===== src/rtl/csr_counter_arbiter_if.sv =====
// Two-port CSR request/response bundle for the counter CSR arbiter.
// Port 0 is the execute stage, port 1 the debug/trace side.
interface csr_counter_arbiter_if;
    logic [1:0]       req_valid;
    logic [1:0]       req_ready;
    logic [1:0][11:0] req_addr;
    logic [1:0][1:0]  req_op;
    logic [1:0][31:0] req_wdata;
    logic [1:0]       resp_valid;
    logic [1:0]       resp_ready;
    logic [31:0]      resp_rdata;
    logic             resp_err;

    modport master (
        output req_valid, req_addr, req_op, req_wdata, resp_ready,
        input  req_ready, resp_valid, resp_rdata, resp_err
    );

    modport slave (
        input  req_valid, req_addr, req_op, req_wdata, resp_ready,
        output req_ready, resp_valid, resp_rdata, resp_err
    );
endinterface


===== src/rtl/csr_counter_arbiter.sv =====
// mcycle/minstret/mcountinhibit owner shared by two round-robin ports,
// with per-port high-half snapshots for tear-free 64-bit reads.
module csr_counter_arbiter #(
    parameter bit HI_SNAPSHOT = 1'b1
) (
    input  logic clk,
    input  logic rst,
    input  logic instret_inc,
    csr_counter_arbiter_if.slave bus
);

    localparam logic [1:0] IDLE = 2'd0;
    localparam logic [1:0] EXEC = 2'd1;
    localparam logic [1:0] RESP = 2'd2;

    localparam logic [1:0] OP_RD  = 2'b00;
    localparam logic [1:0] OP_WR  = 2'b01;
    localparam logic [1:0] OP_SET = 2'b10;
    localparam logic [1:0] OP_CLR = 2'b11;

    logic [1:0]       state;
    logic             gnt;
    logic             last_gnt;
    logic             pick;
    logic [11:0]      addr_q;
    logic [1:0]       op_q;
    logic [31:0]      wdata_q;
    logic [63:0]      mcycle;
    logic [63:0]      minstret;
    logic             inh_cy;
    logic             inh_ir;
    logic [1:0]       snap_cy_v;
    logic [1:0]       snap_ir_v;
    logic [1:0][31:0] snap_cy;
    logic [1:0][31:0] snap_ir;
    logic [31:0]      rdata_q;
    logic             err_q;

    logic        is_cl, is_ch, is_il, is_ih, is_inh;
    logic        shadow, mapped, eff_wr, err;
    logic        commit, rd_acc, snap_hit;
    logic [31:0] live, nval, rd_val;

    // Tie goes to the port not granted last; last_gnt resets to 1.
    assign pick = bus.req_valid[1] & (~bus.req_valid[0] | ~last_gnt);

    assign bus.req_ready = (state == IDLE && rst && |bus.req_valid)
                         ? (pick ? 2'b10 : 2'b01) : 2'b00;
    assign bus.resp_valid = (state == RESP)
                          ? (gnt ? 2'b10 : 2'b01) : 2'b00;
    assign bus.resp_rdata = rdata_q;
    assign bus.resp_err   = err_q;

    always_comb begin
        is_cl  = (addr_q == 12'hB00) || (addr_q == 12'hC00);
        is_ch  = (addr_q == 12'hB80) || (addr_q == 12'hC80);
        is_il  = (addr_q == 12'hB02) || (addr_q == 12'hC02);
        is_ih  = (addr_q == 12'hB82) || (addr_q == 12'hC82);
        is_inh = (addr_q == 12'h320);
        shadow = (addr_q[11:8] == 4'hC);
        mapped = is_cl | is_ch | is_il | is_ih | is_inh;
        live   = 32'hFFFF_FFFF;
        unique case (1'b1)
            is_cl:   live = mcycle[31:0];
            is_ch:   live = mcycle[63:32];
            is_il:   live = minstret[31:0];
            is_ih:   live = minstret[63:32];
            is_inh:  live = {29'd0, inh_ir, 1'b0, inh_cy};
            default: live = 32'hFFFF_FFFF;
        endcase
        eff_wr = (op_q == OP_WR) ||
                 ((op_q != OP_RD) && (wdata_q != 32'd0));
        case (op_q)
            OP_WR:   nval = wdata_q;
            OP_SET:  nval = live | wdata_q;
            OP_CLR:  nval = live & ~wdata_q;
            default: nval = live;
        endcase
        err      = !mapped || (shadow && eff_wr);
        commit   = (state == EXEC) && !err && eff_wr;
        rd_acc   = (state == EXEC) && !err && !eff_wr;
        snap_hit = HI_SNAPSHOT && !eff_wr &&
                   ((is_ch && snap_cy_v[gnt]) ||
                    (is_ih && snap_ir_v[gnt]));
        rd_val = live;
        if (snap_hit)
            rd_val = is_ch ? snap_cy[gnt] : snap_ir[gnt];
    end

    always_ff @(posedge clk or negedge rst) begin
        if (!rst) begin
            state    <= IDLE;
            gnt      <= 1'b0;
            last_gnt <= 1'b1;
            addr_q   <= '0;
            op_q     <= '0;
            wdata_q  <= '0;
            rdata_q  <= '0;
            err_q    <= 1'b0;
        end else begin
            case (state)
                IDLE: if (|bus.req_valid) begin
                    gnt      <= pick;
                    last_gnt <= pick;
                    addr_q   <= bus.req_addr[pick];
                    op_q     <= bus.req_op[pick];
                    wdata_q  <= bus.req_wdata[pick];
                    state    <= EXEC;
                end
                EXEC: begin
                    rdata_q <= rd_val;
                    err_q   <= err;
                    state   <= RESP;
                end
                RESP: if (bus.resp_ready[gnt])
                    state <= IDLE;
                default: state <= IDLE;
            endcase
        end
    end

    // A written counter skips its increment and never carries that cycle.
    always_ff @(posedge clk or negedge rst) begin
        if (!rst) begin
            mcycle   <= '0;
            minstret <= '0;
            inh_cy   <= 1'b0;
            inh_ir   <= 1'b0;
        end else begin
            if (commit && is_cl)
                mcycle[31:0] <= nval;
            else if (commit && is_ch)
                mcycle[63:32] <= nval;
            else if (!inh_cy)
                mcycle <= mcycle + 64'd1;
            if (commit && is_il)
                minstret[31:0] <= nval;
            else if (commit && is_ih)
                minstret[63:32] <= nval;
            else if (instret_inc && !inh_ir)
                minstret <= minstret + 64'd1;
            if (commit && is_inh) begin
                inh_cy <= nval[0];
                inh_ir <= nval[2];
            end
        end
    end

    always_ff @(posedge clk or negedge rst) begin
        if (!rst) begin
            snap_cy_v <= '0;
            snap_ir_v <= '0;
            snap_cy   <= '0;
            snap_ir   <= '0;
        end else begin
            if (commit && (is_cl || is_ch)) begin
                snap_cy_v <= '0;
            end else if (rd_acc && is_cl) begin
                snap_cy_v[gnt] <= HI_SNAPSHOT;
                snap_cy[gnt]   <= mcycle[63:32];
            end else if (rd_acc && is_ch) begin
                snap_cy_v[gnt] <= 1'b0;
            end
            if (commit && (is_il || is_ih)) begin
                snap_ir_v <= '0;
            end else if (rd_acc && is_il) begin
                snap_ir_v[gnt] <= HI_SNAPSHOT;
                snap_ir[gnt]   <= minstret[63:32];
            end else if (rd_acc && is_ih) begin
                snap_ir_v[gnt] <= 1'b0;
            end
        end
    end

endmodule


===== src/flat_wrapper.sv =====
// flat-port wrapper written by rule: the top's interface ports become plain ports
module csr_counter_arbiter_flat 
#(
    parameter bit HI_SNAPSHOT = 1'b1
)
  (clk, rst, instret_inc, bus_req_valid, bus_req_addr, bus_req_op, bus_req_wdata, bus_resp_ready, bus_req_ready, bus_resp_valid, bus_resp_rdata, bus_resp_err);
  csr_counter_arbiter_if bus_i ();
  input  logic clk;
  input  logic rst;
  input  logic instret_inc;
  input wire logic [$bits(bus_i.req_valid)-1:0] bus_req_valid;
  input wire logic [$bits(bus_i.req_addr)-1:0] bus_req_addr;
  input wire logic [$bits(bus_i.req_op)-1:0] bus_req_op;
  input wire logic [$bits(bus_i.req_wdata)-1:0] bus_req_wdata;
  input wire logic [$bits(bus_i.resp_ready)-1:0] bus_resp_ready;
  output wire logic [$bits(bus_i.req_ready)-1:0] bus_req_ready;
  output wire logic [$bits(bus_i.resp_valid)-1:0] bus_resp_valid;
  output wire logic [$bits(bus_i.resp_rdata)-1:0] bus_resp_rdata;
  output wire logic [$bits(bus_i.resp_err)-1:0] bus_resp_err;
  assign bus_i.req_valid = bus_req_valid;
  assign bus_i.req_addr = bus_req_addr;
  assign bus_i.req_op = bus_req_op;
  assign bus_i.req_wdata = bus_req_wdata;
  assign bus_i.resp_ready = bus_resp_ready;
  assign bus_req_ready = bus_i.req_ready;
  assign bus_resp_valid = bus_i.resp_valid;
  assign bus_resp_rdata = bus_i.resp_rdata;
  assign bus_resp_err = bus_i.resp_err;
  csr_counter_arbiter #(.HI_SNAPSHOT(HI_SNAPSHOT)) u_core (.clk(clk), .rst(rst), .instret_inc(instret_inc), .bus(bus_i));
endmodule

===== config.mk =====
export PLATFORM = ihp-sg13g2
export DESIGN_NAME = csr_counter_arbiter_flat
export DESIGN_NICKNAME = d
export VERILOG_FILES = /design/src/rtl/csr_counter_arbiter_if.sv /design/src/rtl/csr_counter_arbiter.sv /design/src/flat_wrapper.sv
export SDC_FILE = /design/constraint.sdc
export NUM_CORES = 1
export LEC_CHECK = 0
export ABC_AREA = 1
export BUFFER_PORTS_ARGS = -buffer_cell sg13g2_buf_2
export CAP_MARGIN = 20
export CORE_MARGIN = 20
export CORE_UTILIZATION = 55
export DETAILED_ROUTE_END_ITERATION = 8
export GPL_TIMING_DRIVEN = 0
export PLACE_DENSITY = 0.78
export SLEW_MARGIN = 15
export SYNTH_ARGS = -nofsm -noshare
export SYNTH_HDL_FRONTEND = slang
export SYNTH_SLANG_ARGS = --single-unit

===== constraint.sdc =====
create_clock -name clk -period 2.85 [get_ports clk]
set_input_delay 0.57 -clock clk [delete_from_list [all_inputs] [get_ports clk]]
set_output_delay 0.57 -clock clk [all_outputs]
set_load 0.02 [all_outputs]

==> summary.txt, run 1 <==
Run status
  – Outcome: finished, violations left
  – Failing checks: negative setup slack

Placement
  – DP Area: 0.0388 mm²
  – Final RePlAce weighted congestion: between 0.6 and 0.7
  – Detailed Place HPWL: between 80000 and 90000 µm
  – Port bufs: roughly 140

Setup path
  – Worst r2r src: u_core.minstret[0]
  – CP Data Arrival Time: ~3.2 ns
  – Worst setup startpoint: u_core.minstret[0]
  – CP Max Fanout: 6
  – Worst setup path class: flop to flop
  – Critical path launch point type: flop
  – Worst r2r path cells: 26
  – CP endpoint kind: flop
  – RR Endpoint: u_core.minstret[57]
  – R2R setup slack: -0.1 ns
  – Worst setup path endpoint: u_core.minstret[57]
  – CP Data Required Time: 3.06 ns

Logic synthesis
  – Mapped Cells: 2583
  – Post-synthesis sequential area ratio: 46.9%
  – Post-Syn Area per Cell: about 14 µm²
  – Synth Register Bits: ~350
  – Ys flop type: dfrbpq_1
  – Cell area after synthesis: roughly 0.036 mm²
  – Library cells used by synthesis: 33
  – Synth Warn #: 1
  – Post-synthesis net count: 2682

GRT
  – Antenna violations before repair: 0
  – Largest net degree at the start of global routing: 9
  – Tot GR Track Use: approximately 16%
  – Overflow after GRT: 0
  – Vias in the first global route: approximately 20k
  – First-pass GRT wire length: 157000 µm

Job
  – Max-Cap Viols: 0

Power
  – Max VDD drop: 9640 µV
  – Total power: around 16000 µW
  – Pint: approximately 11000 µW
  – P_sw: ~4300 µW
  – Clock power share: ~27%
  – Sw Ratio: between 20% and 30%
  – Pwr/cell area: between 300 and 400 mW/mm²
  – Seq pwr share: around half
  – Leak Pwr: approximately 1.6 µW
  – Logic pwr share: between 20% and 30%

Finish
  – Layout net count: 3188
  – Share of cells above drive strength 1: ~11%
  – Leading cell type in the layout, fill and taps excluded: buf_1
  – Area Overhead vs Synth: 18.0%
  – Fin area: approximately 0.043 mm²
  – Ant. Diodes: 0
  – Final core occ: 66.7%
  – Most frequent cells in the layout: buf_1, nand2_1, o21ai_1

Clock tree
  – Worst skew pair latency: roughly 0.35 ns
  – Hold buffer count at cts: 0
  – H-tree levels: 3
  – Clk sinks: ~350
  – Root buffer cell: buf_8
  – Clock Tree Buf Depth: 3
  – Clock transition at the registers of the reported paths: ~0.03 ns
  – Num CTS Buffers: 53
  – CTS tree: done

Routing
  – Wire length on Metal2: between 40000 and 50000 µm
  – WL/cell: between 30 and 40 µm
  – Drt pass-1 iters: 5
  – DRC Markers: 0
  – Via density: just over 7
  – Metal3 WL: ~47000 µm
  – DR iter-0 viols: around 2.4k
  – Final ANT Viol Nets: 0
  – Via Count: roughly 22k
  – DR WL Metal4: between 15000 and 20000 µm
  – Total wire length: between 100000 and 150000 µm

Timing
  – Endpoints failing setup: 10
  – Worst-Margin Slew: approximately 0.44 ns
  – Fmax: 339 MHz
  – RSZ-0062 raised after global routing: yes
  – Final WS setup: -0.0962 ns
  – Max-slew headroom: a little over 80%
  – Pins over their fanout limit: 0
  – Final Hold Vio Count: 0
  – Max-slew violation count: 0
  – Final Skew: just under 0.02 ns
  – Minimum clock period: between 2 and 3 ns
  – Final worst path period share: 103%

Die
  – Starting density of the core: 56.5%
  – Die area: between 0.08 and 0.09 mm²
  – I/O pins: around 140
  – Well tap count: 0
  – Core box area: ~0.064 mm²
  – Rows: between 60 and 70
  – Die Wd: between 200 and 300 µm
  – Die height: roughly 300 µm

Hold path
  – Worst min-delay path class: flop to flop
## cells in the mapped netlist, types with 2 or more instances
master,instances,area share (%)
a21oi_1,231,5.8
and2_1,4,0.10
buf_1,229,4.6
dfrbpq_1,345,47
a22oi_1,137,4.1
nor3_2,14,0.63
nand3b_1,7,0.25
a221oi_1,4,0.16
nand2b_1,14,0.35
nor2b_1,8,0.20
nand2_1,444,8.9
xnor2_1,53,2.1
buf_2,4,0.10
buf_8,2,0.13
o21ai_1,432,11
and3_1,3,0.11
nand2_2,5,0.15
a21o_1,7,0.25
nand3_1,135,3.4
nor4_1,20,0.60
inv_1,273,4.1
nor2_1,99,2.0
mux2_1,34,1.7
buf_4,4,0.16
nand4_1,27,0.82
nor2_2,6,0.18
nor3_1,36,0.91
## per-layer routing
layer	vias up	part of all wire (%)	track usage, %
Metal1	9995	-	-
Metal5	-	1.1	0.233
Metal4	174	14	3.27
Metal3	1918	42	24.1
Metal2	10100	42	36.9
## registers in the layout, indices dropped and copies added (netlist names)
name and flops:
u_core.addr_q 12, u_core.bus.resp_err 1, u_core.bus.resp_rdata 32, u_core.gnt 1, u_core.inh_cy 1, u_core.inh_ir 1
u_core.last_gnt 1, u_core.mcycle 64, u_core.minstret 64, u_core.op_q 2, u_core.snap_cy 64, u_core.snap_cy_v 2
u_core.snap_ir 64, u_core.snap_ir_v 2, u_core.state 2, u_core.wdata_q 32
## kinds of logic (layout without fill, tap and decap cells)
kind of cell    count (synthesis)  after routing  synth area share, %
flops                         345            345                 46.9
simple gates                  827            827                 18.8
mux                            34             34                 1.71
buf+inv                       513           1023                 9.16
compound gates                811            811                 21.2
xor+xnor                       53             53                 2.14
## worst min-delay path by stage
stage | from | endpoint | cells after the start
after floorplan | u_core.snap_cy[10] | u_core.snap_cy[10] | 2
after global placement | u_core.snap_ir[33] | u_core.snap_ir[33] | 2
after detailed placement | u_core.snap_ir[37] | u_core.snap_ir[37] | 2
after CTS | u_core.snap_ir[37] | u_core.snap_ir[37] | 2
after global routing | u_core.snap_ir[37] | u_core.snap_ir[37] | 2
final | u_core.snap_ir[59] | u_core.snap_ir[59] | 2
## power groups by stage
stage / Sequential (µW) / Combinational, µW / Clock, µW
3_3_place_gp: 7930 / 3030 / 0
2_1_floorplan: 7800 / 1750 / 0
4_1_cts: 7810 / 3380 / 4160
3_5_place_dp: 7860 / 3330 / 0
5_1_grt: 7870 / 3800 / 4340
6_report: 7830 / 3540 / 4190
## worst max-delay path, stage by stage, from the launching register on
cell and delay (ns):
dfrbpq_2 0.19, buf_8 0.08, nand2_2 0.07, nor3_2 0.09, buf_1 0.10, nand4_1 0.09, buf_2 0.10, nor3_2 0.10
nand4_1 0.16, nor3_2 0.13, nand4_1 0.14, buf_2 0.12, buf_2 0.08, nor2_2 0.07, nand2_2 0.08, nor2b_2 0.09
nand4_1 0.16, buf_4 0.14, nor2_2 0.09, nand2b_2 0.09, nor2_2 0.08, nand2b_1 0.11, nor2_2 0.17, nand3_1 0.12
nand2_1 0.06, o21ai_1 0.06, o21ai_1 0.04
## timing repair
item	4_1_cts	5_1_grt
endpoints found under the setup margin	292	266
setup buffers	62	57
cloned	0	0
gates resized for setup	35	92
pin swaps	24	47
## layout make-up
type                    instances  area, µm²
multi-input cells            1725      16000
flip-flops and latches        345      16900
clock buffers                  58       2430
inverters                     274       1530
fillers                      3100      21200
repair buffers                452       3810
clock inverters                 1       5.44
plain buffers                 238       1870
## through the flow
| stage | std cells | hold slack, ns | worst slack (ns) | TNS [ns] |
|---|---|---|---|---|
| final | 3093 | 0.289 | -0.0962 | -0.522 |
| after global placement | 2718 | 0.278 | -2.29 | -756.37 |
| after detailed placement | 2926 | 0.281 | -0.854 | -112.52 |
| after CTS | 3046 | 0.289 | -0.0248 | -0.0484 |
| after floorplan | 2583 | 0.268 | 0.354 | 0 |
| after global routing | 3093 | 0.297 | -0.276 | -3.57 |
Power figures use the tool's default switching activity.
==> run 2, diff against run 1 <==
--- a/config.mk
+++ b/config.mk
@@ -13,6 +13,7 @@
 export DETAILED_ROUTE_END_ITERATION = 8
 export GPL_TIMING_DRIVEN = 0
 export PLACE_DENSITY = 0.78
+export REMOVE_ABC_BUFFERS = 1
 export SLEW_MARGIN = 15
 export SYNTH_ARGS = -nofsm -noshare
 export SYNTH_HDL_FRONTEND = slang
==> constraint.sdc (replaced) <==
create_clock -name clk -period 3.7 [get_ports clk]
set_input_delay 0.185 -clock clk [delete_from_list [all_inputs] [get_ports clk]]
set_output_delay 0.185 -clock clk [all_outputs]
set_load 0.02 [all_outputs]
==> run 2 against run 1 <==
Compared with the run above:
- the flow now finishes without violations
- setup slack better by 0.22 ns
- register-to-register slack better by 0.22 ns
- utilization down 2.7 points
- clock power down 23%
- sequential cell count did not move
- critical path depth is 3 lower
- combinational power down 34%
- maximum frequency down 18%
- first-iteration DRC count fell by 8.0%
- non-clock buffer count is 209 lower
- critical endpoint is now u_core.minstret[53]
- largest cell class unchanged
==> summary.txt, run 2 (same netlist as run 1, synthesis figures left out) <==
Setup path
  – Cell Chain, Critical Path: nand2_2, nor3_2, nand4_1, buf_2, nor3_2, nand4_1, nor3_1, nand4_1, buf_2, buf_1, nor2_2, nand2_2, nor2b_2, nand4_1, nor2_2, nand2b_2, nor2_2, nand2b_1, nor2_2, nand3_1, nand2_1, o21ai_1, o21ai_1
  – Crit path max-delay family: simple AND/OR/NAND/NOR gates
  – Worst r2r src: u_core.minstret[0]
  – R2R setup slack: 0.12 ns
  – Worst setup path class: flop to flop
  – CP Buf/Inv Count: 3
  – CP Max Fanout: 6
  – CP Data Required Time: a little under 4 ns
  – CP max stage delay: 0.27 ns
  – CP Data Arrival Time: around 3.8 ns
  – CP endpoint kind: flop
  – CP max stage cell: nand4_1
  – Worst setup startpoint: u_core.minstret[0]
  – Critical path launch point type: flop

GRT
  – Largest net degree at the start of global routing: 9
  – Tot GR Track Use: 14.9%
  – First-pass GRT wire length: approximately 150000 µm
  – Antenna violations before repair: 0
  – Vias in the first global route: between 20k and 25k
  – Overflow after GRT: 0

Placement
  – Port bufs: roughly 140
  – Final RePlAce weighted congestion: about 0.58
  – Detailed Place HPWL: around 80000 µm

Die
  – Core box area: roughly 0.064 mm²
  – Starting density of the core: ~57%
  – Rows: between 60 and 70
  – I/O pins: approximately 140
  – Die area: between 0.08 and 0.09 mm²
  – Well tap count: 0
  – Die height: between 200 and 300 µm
  – Die Wd: between 200 and 300 µm

Clock tree
  – Num CTS Buffers: 53
  – Clock Tree Buf Depth: 3
  – Clk sinks: around 350
  – H-tree levels: 3
  – Root buffer cell: buf_8
  – CTS tree: done
  – Clock transition at the registers of the reported paths: 0.03 ns
  – Worst skew pair latency: 0.33 ns

Timing
  – Worst hold slack: between 0.03 and 0.04 ns
  – Worst-Margin Slew: 0.477 ns
  – Max-slew headroom: between 80% and 90%
  – Final Hold Vio Count: 0
  – Fin Setup TNS: 0 ns
  – Endpoints failing setup: 0
  – Final Skew: between 0.015 and 0.02 ns
  – Final worst path period share: between 90% and 100%
  – Max-slew violation count: 0
  – Pins over their fanout limit: 0
  – Minimum clock period: around 3.6 ns
  – Fmax: between 200 and 300 MHz

Finish
  – Area Overhead vs Synth: 13.2%
  – Layout net count: between 2k and 3k
  – Leading cell type in the layout, fill and taps excluded: nand2_1
  – Most frequent cells in the layout: nand2_1, o21ai_1, dfrbpq_1
  – Final core occ: approximately 64%
  – Share of cells above drive strength 1: between 10 and 15%
  – FILL cells: ~3.2k
  – Ant. Diodes: 0

Hold path
  – Worst min-delay path class: input port to flop
  – Critical hold path startpoint: bus_req_wdata[30]

Power
  – Pwr/cell area: about 290 mW/mm²
  – Max VDD drop: 6660 µV
  – Leak Pwr: 1.69 µW

Routing
  – Wire length on Metal2: between 40000 and 50000 µm
  – DRC Markers: 0
  – Metal3 WL: roughly 47000 µm
  – Via Count: between 20k and 25k
  – DR WL Metal4: approximately 13000 µm
  – Drt pass-1 iters: 5
  – Via density: roughly 7.3
  – DR iter-0 viols: about 2.2k
  – WL/cell: approximately 36 µm
  – Final ANT Viol Nets: 0
  – Total wire length: a little over 100000 µm

Run status
  – Outcome: completed

Job
  – Max-Cap Viols: 0
run 2: cell types whose count changed in the layout (fill, tap and decap cells not counted), moves of 5 or more:
cell | before | now
nand2_2 | 12 | 5
buf_2 | 179 | 166
buf_1 | 478 | 284
buf_8 | 17 | 12
nor3_2 | 19 | 14
nor3_1 | 31 | 36
nand2_1 | 437 | 444
run 2: path summary, 6_finish.rpt:
path | end | cells after the start
worst max-delay path | u_core.minstret[53] | 23
worst min-delay path | u_core.wdata_q[30] | 3
worst max register to register | u_core.minstret[53] | 23
worst min register to register | u_core.snap_cy[15] | 2
max in group asynchronous | u_core.wdata_q[25] | 7
min in group asynchronous | u_core.bus.resp_rdata[20] | 3
run 2: cell type report:
| cell class | count | area, µm² | share of cell area (%) |
|---|---|---|---|
| clock buffers | 58 | 2430 | 5.97 |
| inverters | 274 | 1530 | 3.74 |
| repair buffers | 481 | 4050 | 9.94 |
| flip-flops and latches | 345 | 16900 | 41.5 |
| clock inverters | 1 | 5.44 | 0.0133 |
| multi-input cells | 1725 | 15900 | 38.9 |
run 2: worst register-to-register path, stage by stage (launching register included):
cell	delay (ns)
dfrbpq_1	0.24
nand2_2	0.10
nor3_2	0.19
nand4_1	0.14
buf_2	0.12
nor3_2	0.15
nand4_1	0.19
nor3_1	0.25
nand4_1	0.16
buf_2	0.12
buf_1	0.12
nor2_2	0.09
nand2_2	0.11
nor2b_2	0.12
nand4_1	0.27
nor2_2	0.19
nand2b_2	0.16
nor2_2	0.10
nand2b_1	0.13
nor2_2	0.21
nand3_1	0.14
nand2_1	0.06
o21ai_1	0.07
o21ai_1	0.04
run 2: metrics by stage:
stage	instances	power (µW)	area (µm²)	setup slack [ns]
floorplan	2344	7250	34200	-2.61
global placement	2479	8190	35400	-6.93
detailed placement	2781	8330	37600	-1.78
CTS	2881	11500	40600	0.000960
global route	2884	12000	40800	-0.0241
finish	2884	11600	40800	0.121
run 2: power by group:
part / total (µW) / switching (µW) / internal, µW
sequential: 6070 / 357 / 5710
clock: 3230 / 1140 / 2090
combinational: 2330 / 1600 / 729
total: 11600 / 3090 / 8530
run 2: per-layer routing:
layer | up-vias | part of all wire (%) | track usage [%]
Metal3 | 1644 | 45 | 24.3
Metal4 | 96 | 12 | 2.75
Metal2 | 9834 | 41 | 33.3
Metal1 | 9569 | - | -
Metal5 | - | 0.90 | 0.256
run 2: what timing repair did:
| item | in CTS | in global routing |
|---|---|---|
| gates resized for setup | 56 | 33 |
| endpoints found under the setup margin | 162 | 140 |
| endpoints found under the hold margin | 3 | 1 |
| setup buffers | 43 | 8 |
| hold buffers | 3 | 1 |
| pin swaps | 9 | 7 |
